$ cat config.mk
export PLATFORM = ihp-sg13g2
export DESIGN_NAME = if_fetch
export DESIGN_NICKNAME = d
export VERILOG_FILES = /design/src/rtl/if_fetch_pkg.sv /design/src/rtl/pc_reg.sv /design/src/rtl/if_fetch.sv
export SDC_FILE = /design/constraint.sdc
export NUM_CORES = 1
export LEC_CHECK = 0
export ABC_CLOCK_PERIOD_IN_PS = 1160
export BUFFER_PORTS_ARGS = -buffer_cell sg13g2_buf_2
export CAP_MARGIN = 20
export CORE_ASPECT_RATIO = 0.9
export CORE_MARGIN = 20
export CORE_UTILIZATION = 44
export CTS_CLUSTER_DIAMETER = 30
export DETAILED_ROUTE_END_ITERATION = 7
export PLACE_DENSITY = 0.73
export SETUP_SLACK_MARGIN = 0.15
export SYNTH_ARGS = -nofsm -noshare
export SYNTH_HDL_FRONTEND = slang
export SYNTH_SLANG_ARGS = --single-unit
export TNS_END_PERCENT = 30
$ cat constraint.sdc
create_clock -name clk -period 1.16 [get_ports clk]
set_clock_uncertainty 0.15 [all_clocks]
set_input_delay 0.232 -clock clk [delete_from_list [all_inputs] [get_ports clk]]
set_output_delay 0.232 -clock clk [all_outputs]
set_load 0.1 [all_outputs]
$ cat src/rtl/if_fetch_pkg.sv
// rtl/if_fetch_pkg.sv - shared state encodings and reset constants for the fetch stage
package if_fetch_pkg;

  typedef enum logic [1:0] {
    S_IDLE = 2'd0,
    S_REQ  = 2'd1,
    S_FULL = 2'd2
  } fetch_state_t;

  // Word address 0x0C00 is byte address 0x0000_3000.
  localparam logic [29:0] DEFAULT_RESET_PC = 30'h0000_0C00;

  function automatic logic [31:0] cnt_inc(input logic [31:0] c);
    return c + 32'd1;
  endfunction

endpackage

$ cat src/rtl/pc_reg.sv
// rtl/pc_reg.sv - 30-bit word program counter with load enable
module pc_reg
  import if_fetch_pkg::*;
#(
  parameter logic [29:0] RESET_PC = DEFAULT_RESET_PC
) (
  input  logic        clk,
  input  logic        rst,
  input  logic        load,
  input  logic [29:0] d,
  output logic [29:0] q
);

  always_ff @(posedge clk or negedge rst) begin
    if (!rst) begin
      q <= RESET_PC;
    end else if (load) begin
      q <= d;
    end
  end

endmodule

$ cat src/rtl/if_fetch.sv
// rtl/if_fetch.sv - single-outstanding instruction fetch stage with one-entry output buffer
module if_fetch
  import if_fetch_pkg::*;
#(
  parameter logic [31:2] RESET_PC = DEFAULT_RESET_PC
) (
  input  logic        clk,
  input  logic        rst,
  output logic [31:2] pc,
  input  logic [31:2] npc,
  output logic        im_req,
  output logic [31:2] im_addr,
  input  logic        im_ack,
  input  logic [31:0] im_rdata,
  output logic        inst_valid,
  output logic [31:0] inst,
  output logic [31:2] inst_pc,
  input  logic        inst_ready,
  output logic [31:0] fetch_cnt
);

  fetch_state_t state;
  fetch_state_t state_nxt;
  logic         accept;
  logic         capture;

  // Handshakes are qualified by the registered state, never by the peer's input.
  assign capture = im_req & im_ack;
  assign accept  = inst_valid & inst_ready;
  assign im_addr = pc;

  pc_reg #(
    .RESET_PC(RESET_PC)
  ) u_pc_reg (
    .clk  (clk),
    .rst  (rst),
    .load (accept),
    .d    (npc),
    .q    (pc)
  );

  always_ff @(posedge clk or negedge rst) begin
    if (!rst) begin
      state <= S_IDLE;
    end else begin
      state <= state_nxt;
    end
  end

  always_comb begin
    state_nxt = state;
    case (state)
      S_IDLE:  state_nxt = S_REQ;
      S_REQ:   if (im_ack) state_nxt = S_FULL;
      S_FULL:  if (inst_ready) state_nxt = S_REQ;
      default: state_nxt = S_IDLE;
    endcase
  end

  always_comb begin
    im_req     = 1'b0;
    inst_valid = 1'b0;
    case (state)
      S_REQ:   im_req = 1'b1;
      S_FULL:  inst_valid = 1'b1;
      default: ;
    endcase
  end

  always_ff @(posedge clk or negedge rst) begin
    if (!rst) begin
      inst    <= 32'd0;
      inst_pc <= 30'd0;
    end else if (capture) begin
      inst    <= im_rdata;
      inst_pc <= pc;
    end
  end

  always_ff @(posedge clk or negedge rst) begin
    if (!rst) begin
      fetch_cnt <= 32'd0;
    end else if (accept) begin
      fetch_cnt <= cnt_inc(fetch_cnt);
    end
  end

endmodule

==> impl_results.md, run 1 <==
* Tool error: [ERROR DPL-0038] Utilization greater than 100%, impossible to legalize
* Die Y at 177.6 µm
* Worst_ep kind: sequential cell input
* Mapped Cells at roughly 360
* H-tree depth at 5
* Clk sink count at 126
* Most frequent cells after synthesis: dfrbpq_1, mux2_1, buf_1
* Post-synthesis sequential area ratio at 66.67%
* Post-synth top area cell: dfrbpq_1
* Worst_ep grt: fetch_cnt[30]$_DFFE_PN0P_/D
* Status: did not finish
* Initial Util at 45.85%
* Area share of the largest cell type after synthesis at 66.67%
* Primary FF master, synth: dfrbpq_1
* Fail Step: global routing (5_1_grt)
* Root Driver: buf_8
* Top cells by area, synth: dfrbpq_1, mux2_1, xnor2_1, buf_1, xor2_1
* Cell Area, Synth at slightly above 9000 µm²
* Number of synthesized register bits at 126
* Top-level I/O count at approximately 220
* # rows at 35
* Final RePlAce weighted congestion at 0.6026
* Mean Syn Cell Area at 25.58 µm²
* CTS Buf Count at between 40 and 50
* Chip width at 192.9 µm
* Post-synthesis net count at between 400 and 500
* Hpwl dp at approximately 17 mm
* Quantity of I/O buffers inserted on ports at 221
* Synth unique cells at 23
* Yosys warning total at 1
* Clk buf depth at 3
* Most numerous cell in the Yosys netlist: dfrbpq_1
* Largest net degree at the start of global routing at 17
[through the flow]
step                      std cells  cell area [µm²]  setup slack [ps]
after detailed placement        625            11880            -242.3
after global placement          625            11880            -204.0
after floorplan                 362             9582            -257.3
after CTS                       788            19090            -116.6
[cell families after synthesis]
logic type	synth area share [%]
simple gates	6.388
mux	17.24
flops	66.67
compound gates	0.6071
buf+inv	4.076
xor+xnor	5.017
[repair_timing]
item / 4_1_cts
cloned: 0
resized for setup: 504
endpoints found under the hold margin: 63
hold buffers: 63
setup endpoints to repair: 271
pin swaps: 19
setup buffers: 43
==> inputs of run 2 (changes only) <==
==> config.mk (replaced) <==
export PLATFORM = ihp-sg13g2
export DESIGN_NAME = if_fetch
export DESIGN_NICKNAME = d
export VERILOG_FILES = /design/src/rtl/if_fetch_pkg.sv /design/src/rtl/pc_reg.sv /design/src/rtl/if_fetch.sv
export SDC_FILE = /design/constraint.sdc
export NUM_CORES = 1
export LEC_CHECK = 0
export ABC_CLOCK_PERIOD_IN_PS = 1500
export BUFFER_PORTS_ARGS = -buffer_cell sg13g2_buf_2
export CAP_MARGIN = 20
export CORE_MARGIN = 20
export CORE_UTILIZATION = 30
export DETAILED_ROUTE_END_ITERATION = 7
export PLACE_DENSITY_LB_ADDON = 0.15
export SYNTH_ARGS = -nofsm -noshare
export SYNTH_HDL_FRONTEND = slang
export SYNTH_SLANG_ARGS = --single-unit
export TNS_END_PERCENT = 30
==> constraint.sdc (replaced) <==
create_clock -name clk -period 1.5 [get_ports clk]
set_clock_uncertainty 0.15 [all_clocks]
set_input_delay 0.3 -clock clk [delete_from_list [all_inputs] [get_ports clk]]
set_output_delay 0.3 -clock clk [all_outputs]
set_load 0.1 [all_outputs]
==> run 2 against run 1 <==
Effect of this change:
- the flow now finishes, with violations (max-fanout violations)
- area after synthesis is the same
- synthesized cell count is the same
==> impl_results.md, run 2 <==
* P_int at 11.44 mW
* Register area at 6173 µm²
* Global-route wire length before repair at 33.51 mm
* Final Hold Viols at 0
* Footprint of the multi-input gates at 2713 µm²
* Power Density at about 1400 nW/µm²
* Post-synthesis sequential area ratio at 66.67% (unchanged)
* Area share of the largest cell type after synthesis at 66.67% (unchanged)
* Worst EP arrival at roughly 940 ps
* Commonest non-fill, non-tap cells in the layout: buf_2, dfrbpq_1, mux2_1, dlygate4sd3_1, buf_1
* Primary FF master, synth: dfrbpq_1
* Share of layout cells above drive strength 1 at 40.87%
* Most frequent cells after synthesis: dfrbpq_1, mux2_1, buf_1
* Unrepaired setup endpoints after global routing: no
* Placed Instances at 598 (-4.3%)
* Post-synth top area cell: dfrbpq_1
* WS Path Type: flop to output pin
* GRT Residual Overflow at 0
* TNS Setup at 0 ps
* Peak Freq at 719.6 MHz
* Chip width at 215.7 µm (+12%)
* CORE AREA at around 30000 µm²
* Clk buf depth at 3 (unchanged)
* Worst-Skew Late Latency at 370 ps
* Final Cycle Share at 92.64%
* Simple-gate share of the synthesized area at 6.388% (unchanged)
* Max-slew headroom at between 80% and 90%
* Clk sink count at 126 (unchanged)
* First-pass DRT Iterations at 4
* Wirelength per Cell at 31.84 µm
* CP startpoint: fetch_cnt[10]
* Multiplexer area fraction after synthesis at 17.24% (unchanged)
* Post-synthesis net count at 428 (unchanged)
* # rows at 45 (+29%)
* Filler Cell Count at between 1500 and 2000
* Slew Limit Fails at 0
* Most numerous cell in the Yosys netlist: dfrbpq_1
* Max-cap viol count at 0
* Maximum vdd drop at 31.30 mV
* Sw Share at 42.81%
* Mean Syn Cell Area at 25.58 µm² (unchanged)
* Fin area at 14020 µm²
* Worst r2r dst: fetch_cnt[28]
* Mapped Cells at 362 (unchanged)
* Failing checks: max-fanout violations
* Yosys warning total at 1 (unchanged)
* Worst setup EP type: output pin
* Largest net degree at the start of global routing at 17
* Root Driver: buf_8
* DRT antenna net count at 0
* Clock transition at path regs at 30 ps
* H-tree depth at 5 (unchanged)
* Final RePlAce weighted congestion at 0.5574 (-7.5%)
* Die ar. at 46520 µm²
* Tightest Pin Transition at 348.9 ps
* Initial antenna violation count at 0
* # diodes at 0
* Die Y at 215.7 µm (+21%)
* CP Launch Type: flop
* Clock network fraction of total power at a little over a fifth
* Hpwl dp at 17.11 mm (+2.7%)
* # nets final at roughly 780
* DRC viols at 0
* Tapcells at 0
* Main combinational cell family by area after synthesis: multiplexers
* GRT Overall Usage at 6.565%
* Worst Hold Depth at 3
* Vias at a little under 4000
* Finished Layout Cells at 712
* Cell Area, Synth at 9259 µm² (unchanged)
* Reg2reg setup slack at around 150 ps
* Reg2Reg Depth at 5
* Sw Pwr at 8.562 mW
* CTS tree: done
* Compound-Gate Fraction of Synth Area at 0.6071% (unchanged)
* Initial Util at 31.07% (-15 points)
* Logic pwr share at 43.4%
* Crit path max fanout at 6
* Post-synthesis xor/xnor area fraction at 5.017% (unchanged)
* FF-to-FF Start: fetch_cnt[1]
* Number of synthesized register bits at 126 (unchanged)
* Area Overhead vs Synth at 51.44%
* Number of global-route vias before repair at about 4400
* Top flop regs: fetch_cnt (32), inst (32)
* Reg power frac at between 30 and 40%
* Hold/Removal Path Class: primary input to flop
* Via density at 5.395
* Crit path capture: fetch_cnt[10]
* Max-fanout violation count at 1
* Req. time, crit path at 1050 ps
* P_leak at 1122 nW
* Tmin final at 1390 ps
* Dpl cell area at 11470 µm² (-3.5%)
* Final setup vio count at 0
* DR iter-0 viols at 130
* Synth unique cells at 23 (unchanged)
* Final wirelength at around 23 mm
* Worst hold slack at 24.86 ps
* Top-level I/O count at 222 (unchanged)
* Quantity of I/O buffers inserted on ports at 221 (unchanged)
* Most common cell after layout, fill and taps aside: buf_2
* CTS Buf Count at 49 (unchanged)
* Top cells by area, synth: dfrbpq_1, mux2_1, xnor2_1, buf_1, xor2_1
* Status: finished, violations left
-- run 2: cell counts after synthesis --
Identical to the previous run, type by type.
-- run 2: critical path: stages (launching register included) --
cell,delay [ps]
dfrbpq_1,180
buf_1,150
buf_2,260
-- run 2: cells by family after synthesis --
family,after synthesis
DFF,126
AOI/OAI and AO/OA,6
xor gates and xnor gates,32
muxes,88
buffers and inverters,50
and+or+nand+nor,60
-- run 2: what timing repair did --
| item | in CTS | in global routing |
|---|---|---|
| setup buffers | 0 | 1 |
| resized for setup | 0 | 2 |
| hold buffers | 62 | 0 |
| hold endpoints to repair | 62 | 0 |
| endpoints found under the setup margin | 0 | 7 |
-- run 2: how the worst min path moves through the flow --
| stage | startpoint | to | slack, ps |
|---|---|---|---|
| after CTS | im_ack | state[0] | 10 |
| after global placement | state[0] | state[0] | 120 |
| after global routing | im_ack | state[0] | 40 |
| final | im_ack | state[0] | 20 |
| after detailed placement | fetch_cnt[31] | fetch_cnt[31] | 120 |
| after floorplan | state[0] | state[0] | 100 |
-- run 2: routing by layer --
| layer | up-vias | global-route usage (%) | wire length [µm] |
|---|---|---|---|
| Metal1 | 2048 | - | - |
| Metal2 | 1783 | 16.95 | 13010 |
| Metal3 | 10 | 10.05 | 9639 |
| Metal4 | 0 | 0 | 29 |
| Metal5 | - | 0 | 0 |
-- run 2: final cells by class --
class	count	area share (%)
multi-input combinational	186	19.35
timing repair buffer	343	25.58
clock inverter	2	0.07764
sequential	126	44.02
inverter	6	0.2459
clock buffer	49	10.73
-- run 2: power groups by stage --
stage                     registers (mW)  clock network [mW]  logic, mW
final                               6.90                4.41       8.69
after global routing                7.03                4.66       8.96
after CTS                           6.93                4.49       8.73
after detailed placement            6.96                   0       8.62
after global placement              6.91                   0       8.64
after floorplan                     11.0                   0       2.80
-- run 2: metrics by stage --
step | util (%) | setup WS (ps) | power, mW
2_1_floorplan | - | -110.9 | 13.81
3_3_place_gp | 38.45 | 33.21 | 15.56
3_5_place_dp | 38.47 | 15.31 | 15.57
4_1_cts | 46.95 | 11.85 | 20.15
5_1_grt | 47.05 | 10.43 | 20.66
6_report | 47.05 | 110.4 | 20.00
No activity file was read; power rests on OpenSTA's default activity.
==> inputs of run 3 (changes only) <==
--- a/config.mk
+++ b/config.mk
@@ -14,5 +14,6 @@
 export PLACE_DENSITY_LB_ADDON = 0.15
 export SYNTH_ARGS = -nofsm -noshare
 export SYNTH_HDL_FRONTEND = slang
+export SYNTH_HIERARCHICAL = 1
 export SYNTH_SLANG_ARGS = --single-unit
 export TNS_END_PERCENT = 30
==> run 3 against run 2 <==
Effect of this change:
- the run still ends with max-fanout violations unresolved
- first-iteration DRC count down 19%
- worst setup slack worse by 57 ps
- area after synthesis up 3.9%
- combinational power up 0.8%
- largest power group unchanged
- register-to-register slack worse by 70 ps
- die area up 3.1%
- sequential share of layout area down 0.72 points
- sequential cell count unchanged
- via count down 1.0%
- critical path depth up 6
- cell count up 1.1%
==> impl_results.md, run 3 <==
* Max-slew headroom at 90.82% (+4.7 points)
* GRT Overall Usage at 6.166% (-0.40 points)
* Top cells by area, synth: dfrbpq_1, mux2_1, buf_1, xnor2_1, xor2_1
* Yosys warning total at 4 (+3)
* Placed Instances at 602 (+0.67%)
* Final Cycle Share at 96.44% (+3.8 points)
* Share of layout cells above drive strength 1 at 42.64% (+1.8 points)
* Wl on Metal2 at 11.19 mm (-14%)
* GR Util Metal4 at 0% (unchanged)
* Number of synthesized register bits at 126 (unchanged)
* Most frequent cells after synthesis: dfrbpq_1, mux2_1, buf_1
* H-tree depth at 5 (unchanged)
* Commonest non-fill, non-tap cells in the layout: buf_2, dfrbpq_1, mux2_1, dlygate4sd3_1
* P_leak at 1189 nW (+6.0%)
* Reg power frac at 34.5% (about the same)
* Wirelength per Cell at 30.83 µm (-3.2%)
* Clock transition at path regs at 20 ps (about the same)
* Most numerous cell in the Yosys netlist: dfrbpq_1
* Sw Pwr at 8.566 mW (about the same)
* CTS Buf Count at 49 (unchanged)
* Area share of the largest cell type after synthesis at 64.19% (-2.5 points)
* Synth unique cells at 28 (+22%)
* Max-cap viol count at 0 (unchanged)
* DRT antenna net count at 0 (unchanged)
* Number of global-route vias before repair at 4436 (+1.5%)
* Worst EP arrival at 1530 ps (+590 ps)
* Top-level I/O count at 222 (unchanged)
* Die ar. at 47980 µm² (+3.1%)
* # nets final at 786 (+1.0%)
* Initial antenna violation count at 0 (unchanged)
* Worst hold slack at 122.9 ps (+98.06 ps)
* # rows at 46 (+2.2%)
* Tightest Pin Transition at 230.1 ps (-118.7 ps)
* CP Launch Type: primary input
* Hpwl dp at 17.10 mm (about the same)
* First-pass DRT Iterations at 4 (unchanged)
* # diodes at 0 (unchanged)
* Chip width at 219.0 µm (+1.6%)
* Primary FF master, synth: dfrbpq_1
* Global-route wire length before repair at 33.11 mm (-1.2%)
* Final RePlAce weighted congestion at 0.6090 (+9.3%)
* Maximum vdd drop at 14.69 mV (-53%)
* CTS tree: done
* Vias at 3801 (-1.0%)
* Mean Syn Cell Area at 25.92 µm² (+1.3%)
* Initial Util at 30.97% (-0.096 points)
* Unrepaired setup endpoints after global routing: no
* Critical Path Most Common Cell: buf_8
* Peak Freq at 691.3 MHz (-3.9%)
* Slowest CP cell: dlygate4sd3_1
* CORE AREA at 31050 µm² (+4.2%)
* DR iter-0 viols at 105 (-19%)
* Failing checks: max-fanout violations
* DRC viols at 0 (unchanged)
* Clk sink count at 126 (unchanged)
* P_int at 11.49 mW (+0.47%)
* Final setup vio count at 0 (unchanged)
* Final wirelength at 22.19 mm (-2.1%)
* GRT Residual Overflow at 0 (unchanged)
* Post-synth top area cell: dfrbpq_1
* Logic pwr share at 43.6% (+0.2 points)
* WS Path Type: primary input to flop
* Tmin final at 1447 ps (+56.92 ps)
* Req. time, crit path at 1580 ps (+530 ps)
* Hold/Removal Path Class: flop to flop
* Slew Limit Fails at 0 (unchanged)
* Cell Area, Synth at 9616 µm² (+3.9%)
* Clk buf depth at 3 (unchanged)
* Post-synthesis net count at 437 (+2.1%)
* Max-fanout violation count at 1 (unchanged)
* Largest delay share family, worst path: buffers and inverters
* Most common cell after layout, fill and taps aside: buf_2
* Sw Share at 42.71% (-0.10 points)
* Root Driver: buf_8
* Final Hold Viols at 0 (unchanged)
* Post-synthesis sequential area ratio at 64.19% (-2.5 points)
* Crit path max fanout at 8 (+2)
* Status: finished, violations left
* Metal3 Usage GRT at 11.04% (+0.99 points)
* Finished Layout Cells at 720 (+1.1%)
* Mapped Cells at 371 (+2.5%)
* Worst-Skew Late Latency at 360 ps (about the same)
* Max stage delay on crit path at 350 ps (+90 ps)
* Via density at 5.279 (-2.1%)
* Metal2 Use GR at 13.89% (-3.1 points)
* GRT busiest layer: Metal2
* Clock network fraction of total power at 21.8% (-0.2 points)
* Top flop regs: fetch_cnt (32), inst (32)
* Largest net degree at the start of global routing at 17 (unchanged)
* Area Overhead vs Synth at 48.23%
* Tapcells at 0 (unchanged)
* Worst setup EP type: flop
* Crit-path cells: dlygate4sd3_1 -> buf_2 -> and4_1 -> nand3_1 -> buf_8 -> buf_8 -> nor4_2 -> xor2_1
* Routed wl Metal3 at 10.99 mm (+14%)
* Die Y at 219.0 µm (+1.6%)
* Worst Path Buf+Inv at 4 (+2)
* Metal4 wire len at 14 µm (-52%)
* Quantity of I/O buffers inserted on ports at 221 (unchanged)
* Power Density at 1407 nW/µm² (-1.3%)
-- run 3: cell count changes after synthesis, sizes merged --
cell	change
and4	-1
xnor2	-5
and3	+1
mux2	+2
and2	+1
nand3	+1
buf	+4
nor4	+5
nor2	+2
o21ai	-4
xor2	+5
nand2	-4
a21oi	+2
-- run 3: power groups by stage --
stage                     combinational (mW)  sequential, mW  clock (mW)
after floorplan                         2.91            11.1           0
after global placement                  8.71            6.95           0
after detailed placement                8.71            6.98           0
after CTS                               8.82            6.96        4.46
after global routing                    9.02            7.07        4.63
final                                   8.76            6.93        4.38
-- run 3: cells by family (layout without fill, tap and decap cells) --
family	count (synthesis)	count (layout)	synth area share, %
multiplexers	90	90	17.02
buffers and inverters	54	403	5.792
flip-flops	126	126	64.19
AO/OA/AOI/OAI	4	4	0.3958
AND/OR/NAND/NOR	65	65	7.774
XOR/XNOR	32	32	4.830
-- run 3: cell type report --
cell class	instances	area, µm²
clock inverter	2	10.89
fill	1732	16790
timing repair buffer	346	3642
clock buffer	49	1504
multi-input combinational	191	2890
inverter	6	34.47
sequential	126	6173
-- run 3: metal layers --
metal / up-vias / part of all wire (%)
Metal2: 1726 / 50
Metal3: 5 / 50
Metal5: - / 0
Metal1: 2070 / -
Metal4: 0 / 0.063
-- run 3: repair_timing --
item | 4_1_cts | 5_1_grt
endpoints found under the hold margin | 64 | 0
gates resized for setup | 0 | 6
hold buffers | 64 | 0
endpoints found under the setup margin | 0 | 16
setup buffers | 0 | 3
-- run 3: path summary, 6_finish.rpt --
path,slack [ps],cells past startpoint,from,to
max in group asynchronous,660,3,rst,inst_pc[10]
max reg2reg,80,6,fetch_cnt[12],fetch_cnt[21]
min,120,1,fetch_cnt[31],fetch_cnt[31]
min in group asynchronous,190,2,rst,u_pc_reg/q[26]
min reg2reg,120,1,fetch_cnt[31],fetch_cnt[31]
max,50,8,inst_ready,fetch_cnt[21]
-- run 3: metrics by stage --
stage / power [mW] / instance area (µm²) / TNS [ps] / util, % / setup WS (ps)
after global routing: 20.72 / 14250 / 0 / 45.91 / 6.989
after CTS: 20.23 / 14200 / 0 / 45.74 / 32.99
after global placement: 15.67 / 11640 / 0 / 37.49 / 45.98
final: 20.06 / 14250 / 0 / 45.91 / 53.45
after floorplan: 13.97 / 9620 / -1407 / - / -128.8
after detailed placement: 15.69 / 11640 / 0 / 37.49 / 30.67
==> inputs of run 4 (changes only) <==
--- a/config.mk
+++ b/config.mk
@@ -8,6 +8,8 @@
 export ABC_CLOCK_PERIOD_IN_PS = 1500
 export BUFFER_PORTS_ARGS = -buffer_cell sg13g2_buf_2
 export CAP_MARGIN = 20
+export CELL_PAD_IN_SITES_DETAIL_PLACEMENT = 1
+export CELL_PAD_IN_SITES_GLOBAL_PLACEMENT = 2
 export CORE_MARGIN = 20
 export CORE_UTILIZATION = 30
 export DETAILED_ROUTE_END_ITERATION = 7
==> run 4 against run 3 <==
Effect of this change:
- the flow still finishes with violations (max-fanout violations)
- wire length rose by 4.7%
- worst setup slack improved by 56 ps
- clock-buffer cell count did not move
- largest power group unchanged
==> impl_results.md, run 4 (same netlist as run 3, synthesis figures left out) <==
* DRT antenna net count at 0 (unchanged)
* Die Y at 219.0 µm (unchanged)
* Maximum vdd drop at 20.61 mV (+40%)
* Tapcells at 0 (unchanged)
* First-pass DRT Iterations at 4 (unchanged)
* Via density at 5.397 (+2.2%)
* Worst-Skew Late Latency at 360 ps (about the same)
* P_leak at 1126 nW (-5.3%)
* TNS Setup at 0 ps (unchanged)
* Clock network fraction of total power at 21.8% (about the same)
* Clock transition at path regs at 20 ps (about the same)
* Number of global-route vias before repair at 4625 (+4.3%)
* Final setup vio count at 0 (unchanged)
* Global-route wire length before repair at 34.81 mm (+5.1%)
* Power Density at 1416 nW/µm² (+0.59%)
* Sw Share at 42.86% (+0.15 points)
* Root Driver: buf_8
* Die ar. at 47980 µm² (unchanged)
* Crit path max fanout at 4 (-4)
* GRT busiest layer: Metal2
* Hold/Removal Path Class: primary input to async pin
* CORE AREA at 31050 µm² (unchanged)
* # nets final at 782 (-0.51%)
* Post-layout util at 45.76% (-0.15 points)
* CP Launch Type: flop
* Post-CTS Setup Repair Bufs at 0 (unchanged)
* Share of layout cells above drive strength 1 at 42.18% (-0.46 points)
* Wirelength per Cell at 32.45 µm (+5.3%)
* Fin area at 14210 µm² (-0.32%)
* Finished Layout Cells at 716 (-0.56%)
* Unrepaired setup endpoints after global routing: no
* Status: finished, violations left
* Logic pwr share at 43.8% (+0.2 points)
* Req. time, crit path at 1050 ps (-530 ps)
* Area Overhead vs Synth at 47.76%
* Chip width at 219.0 µm (unchanged)
* GRT Overall Usage at 6.481% (+0.31 points)
* Clk buf depth at 3 (unchanged)
* Max-slew headroom at 90.44% (-0.38 points)
* Vias at 3864 (+1.7%)
* Top-level I/O count at 222 (unchanged)
* Reg power frac at 34.4% (about the same)
* Metal2 Use GR at 15.63% (+1.7 points)
* Commonest non-fill, non-tap cells in the layout: buf_2, dfrbpq_1, mux2_1, dlygate4sd3_1, buf_1
* Initial Util at 30.97% (unchanged)
* Max-fanout violation count at 1 (unchanged)
* # rows at 46 (unchanged)
* P_int at 11.49 mW (about the same)
* Top flop regs: fetch_cnt (32), inst (32)
* Max stage delay on crit path at 210 ps (-140 ps)
* Tmin final at 1391 ps (-55.51 ps)
* DR iter-0 viols at 98 (-6.7%)
* Quantity of I/O buffers inserted on ports at 221 (unchanged)
* Failing checks: max-fanout violations
* Worst setup EP type: output pin
* Dpl cell area at 11640 µm² (about the same)
* DRC viols at 0 (unchanged)
* Final RePlAce weighted congestion at 0.6022 (-1.1%)
* H-tree depth at 5 (unchanged)
* # diodes at 0 (unchanged)
* Final wirelength at 23.23 mm (+4.7%)
* Clk sink count at 126 (unchanged)
* Tightest Pin Transition at 239.7 ps (+9.530 ps)
* CTS Buf Count at 49 (unchanged)
* Worst EP arrival at 940 ps (-590 ps)
* WS Path Type: flop to output pin
* Final Cycle Share at 92.74% (-3.7 points)
* Placed Instances at 601 (-0.17%)
* Slowest CP cell: dfrbpq_1
* Largest net degree at the start of global routing at 17 (unchanged)
* Sw Pwr at 8.620 mW (+0.63%)
* Final Hold Viols at 0 (unchanged)
* Most common cell after layout, fill and taps aside: buf_2
* Hpwl dp at 17.99 mm (+5.2%)
* Max-cap viol count at 0 (unchanged)
* CTS tree: done
* GRT Residual Overflow at 0 (unchanged)
* Peak Freq at 718.9 MHz (+4.0%)
* Crit-path cells: nand2b_1 -> inv_2 -> buf_4
* GR Util Metal4 at 0% (unchanged)
* Slew Limit Fails at 0 (unchanged)
* Metal3 Usage GRT at 10.80% (-0.24 points)
* Initial antenna violation count at 0 (unchanged)
[run 4: changes by cell type in the layout (fill, tap and decap cells not counted)]
cell / delta
and3_2: -1
buf_8: -1
and3_1: +1
buf_2: -4
buf_4: +1
[run 4: metrics by stage]
| stage | setup WS [ps] | power (mW) | hold WS, ps |
|---|---|---|---|
| final | 109.0 | 20.11 | 44.12 |
| after global placement | 11.27 | 15.69 | 123.2 |
| after floorplan | -128.8 | 13.97 | 102.3 |
| after detailed placement | -18.75 | 15.72 | 133.4 |
| after CTS | 39.15 | 20.26 | 38.65 |
| after global routing | 8.307 | 20.77 | 37.54 |
[run 4: area by class of cell]
class | count | area [µm²]
Clock inverter | 2 | 10.89
Timing Repair Buffer | 342 | 3596
Fill cell | 1978 | 16840
Inverter | 6 | 34.47
Sequential cell | 126 | 6173
Multi-Input combinational cell | 191 | 2890
Clock buffer | 49 | 1504
[run 4: path summary, 6_finish.rpt]
| kind | from | end | slack [ps] | depth (start not counted) |
|---|---|---|---|---|
| setup / recovery | state[1] | inst_valid | 110 | 3 |
| hold / removal | rst | inst_pc[19] | 40 | 1 |
| min in group clk | fetch_cnt[26] | fetch_cnt[26] | 140 | 1 |
| setup reg to reg | fetch_cnt[11] | fetch_cnt[20] | 120 | 6 |
| max in group asynchronous | rst | inst[30] | 680 | 3 |
| hold reg to reg | fetch_cnt[26] | fetch_cnt[26] | 140 | 1 |
[run 4: what timing repair did]
action / CTS / global route
hold buffers: 64 / 0
endpoints found under the hold margin: 64 / 0
setup endpoints to repair: 0 / 6
gates resized for setup: 0 / 3
[run 4: layer usage]
layer   routed length [µm]  vias to the layer above
Metal1                   -                     2078
Metal2               12450                     1776
Metal3               10740                       10
Metal4                  36                        0
Metal5                   0                        -
[run 4: power by group through the flow]
stage          Combinational (mW)  Sequential [mW]  Clock (mW)
2_1_floorplan                2.91             11.1           0
3_3_place_gp                 8.75             6.94           0
5_1_grt                      9.08             7.08        4.60
6_report                     8.81             6.93        4.38
3_5_place_dp                 8.76             6.96           0
4_1_cts                      8.87             6.95        4.44
[run 4: critical path, delay by kind of cell, from the launching register on]
kind / cells / cell delay [ps]
simple gates: 1 / 120
buf+inv: 2 / 240
flops: 1 / 210
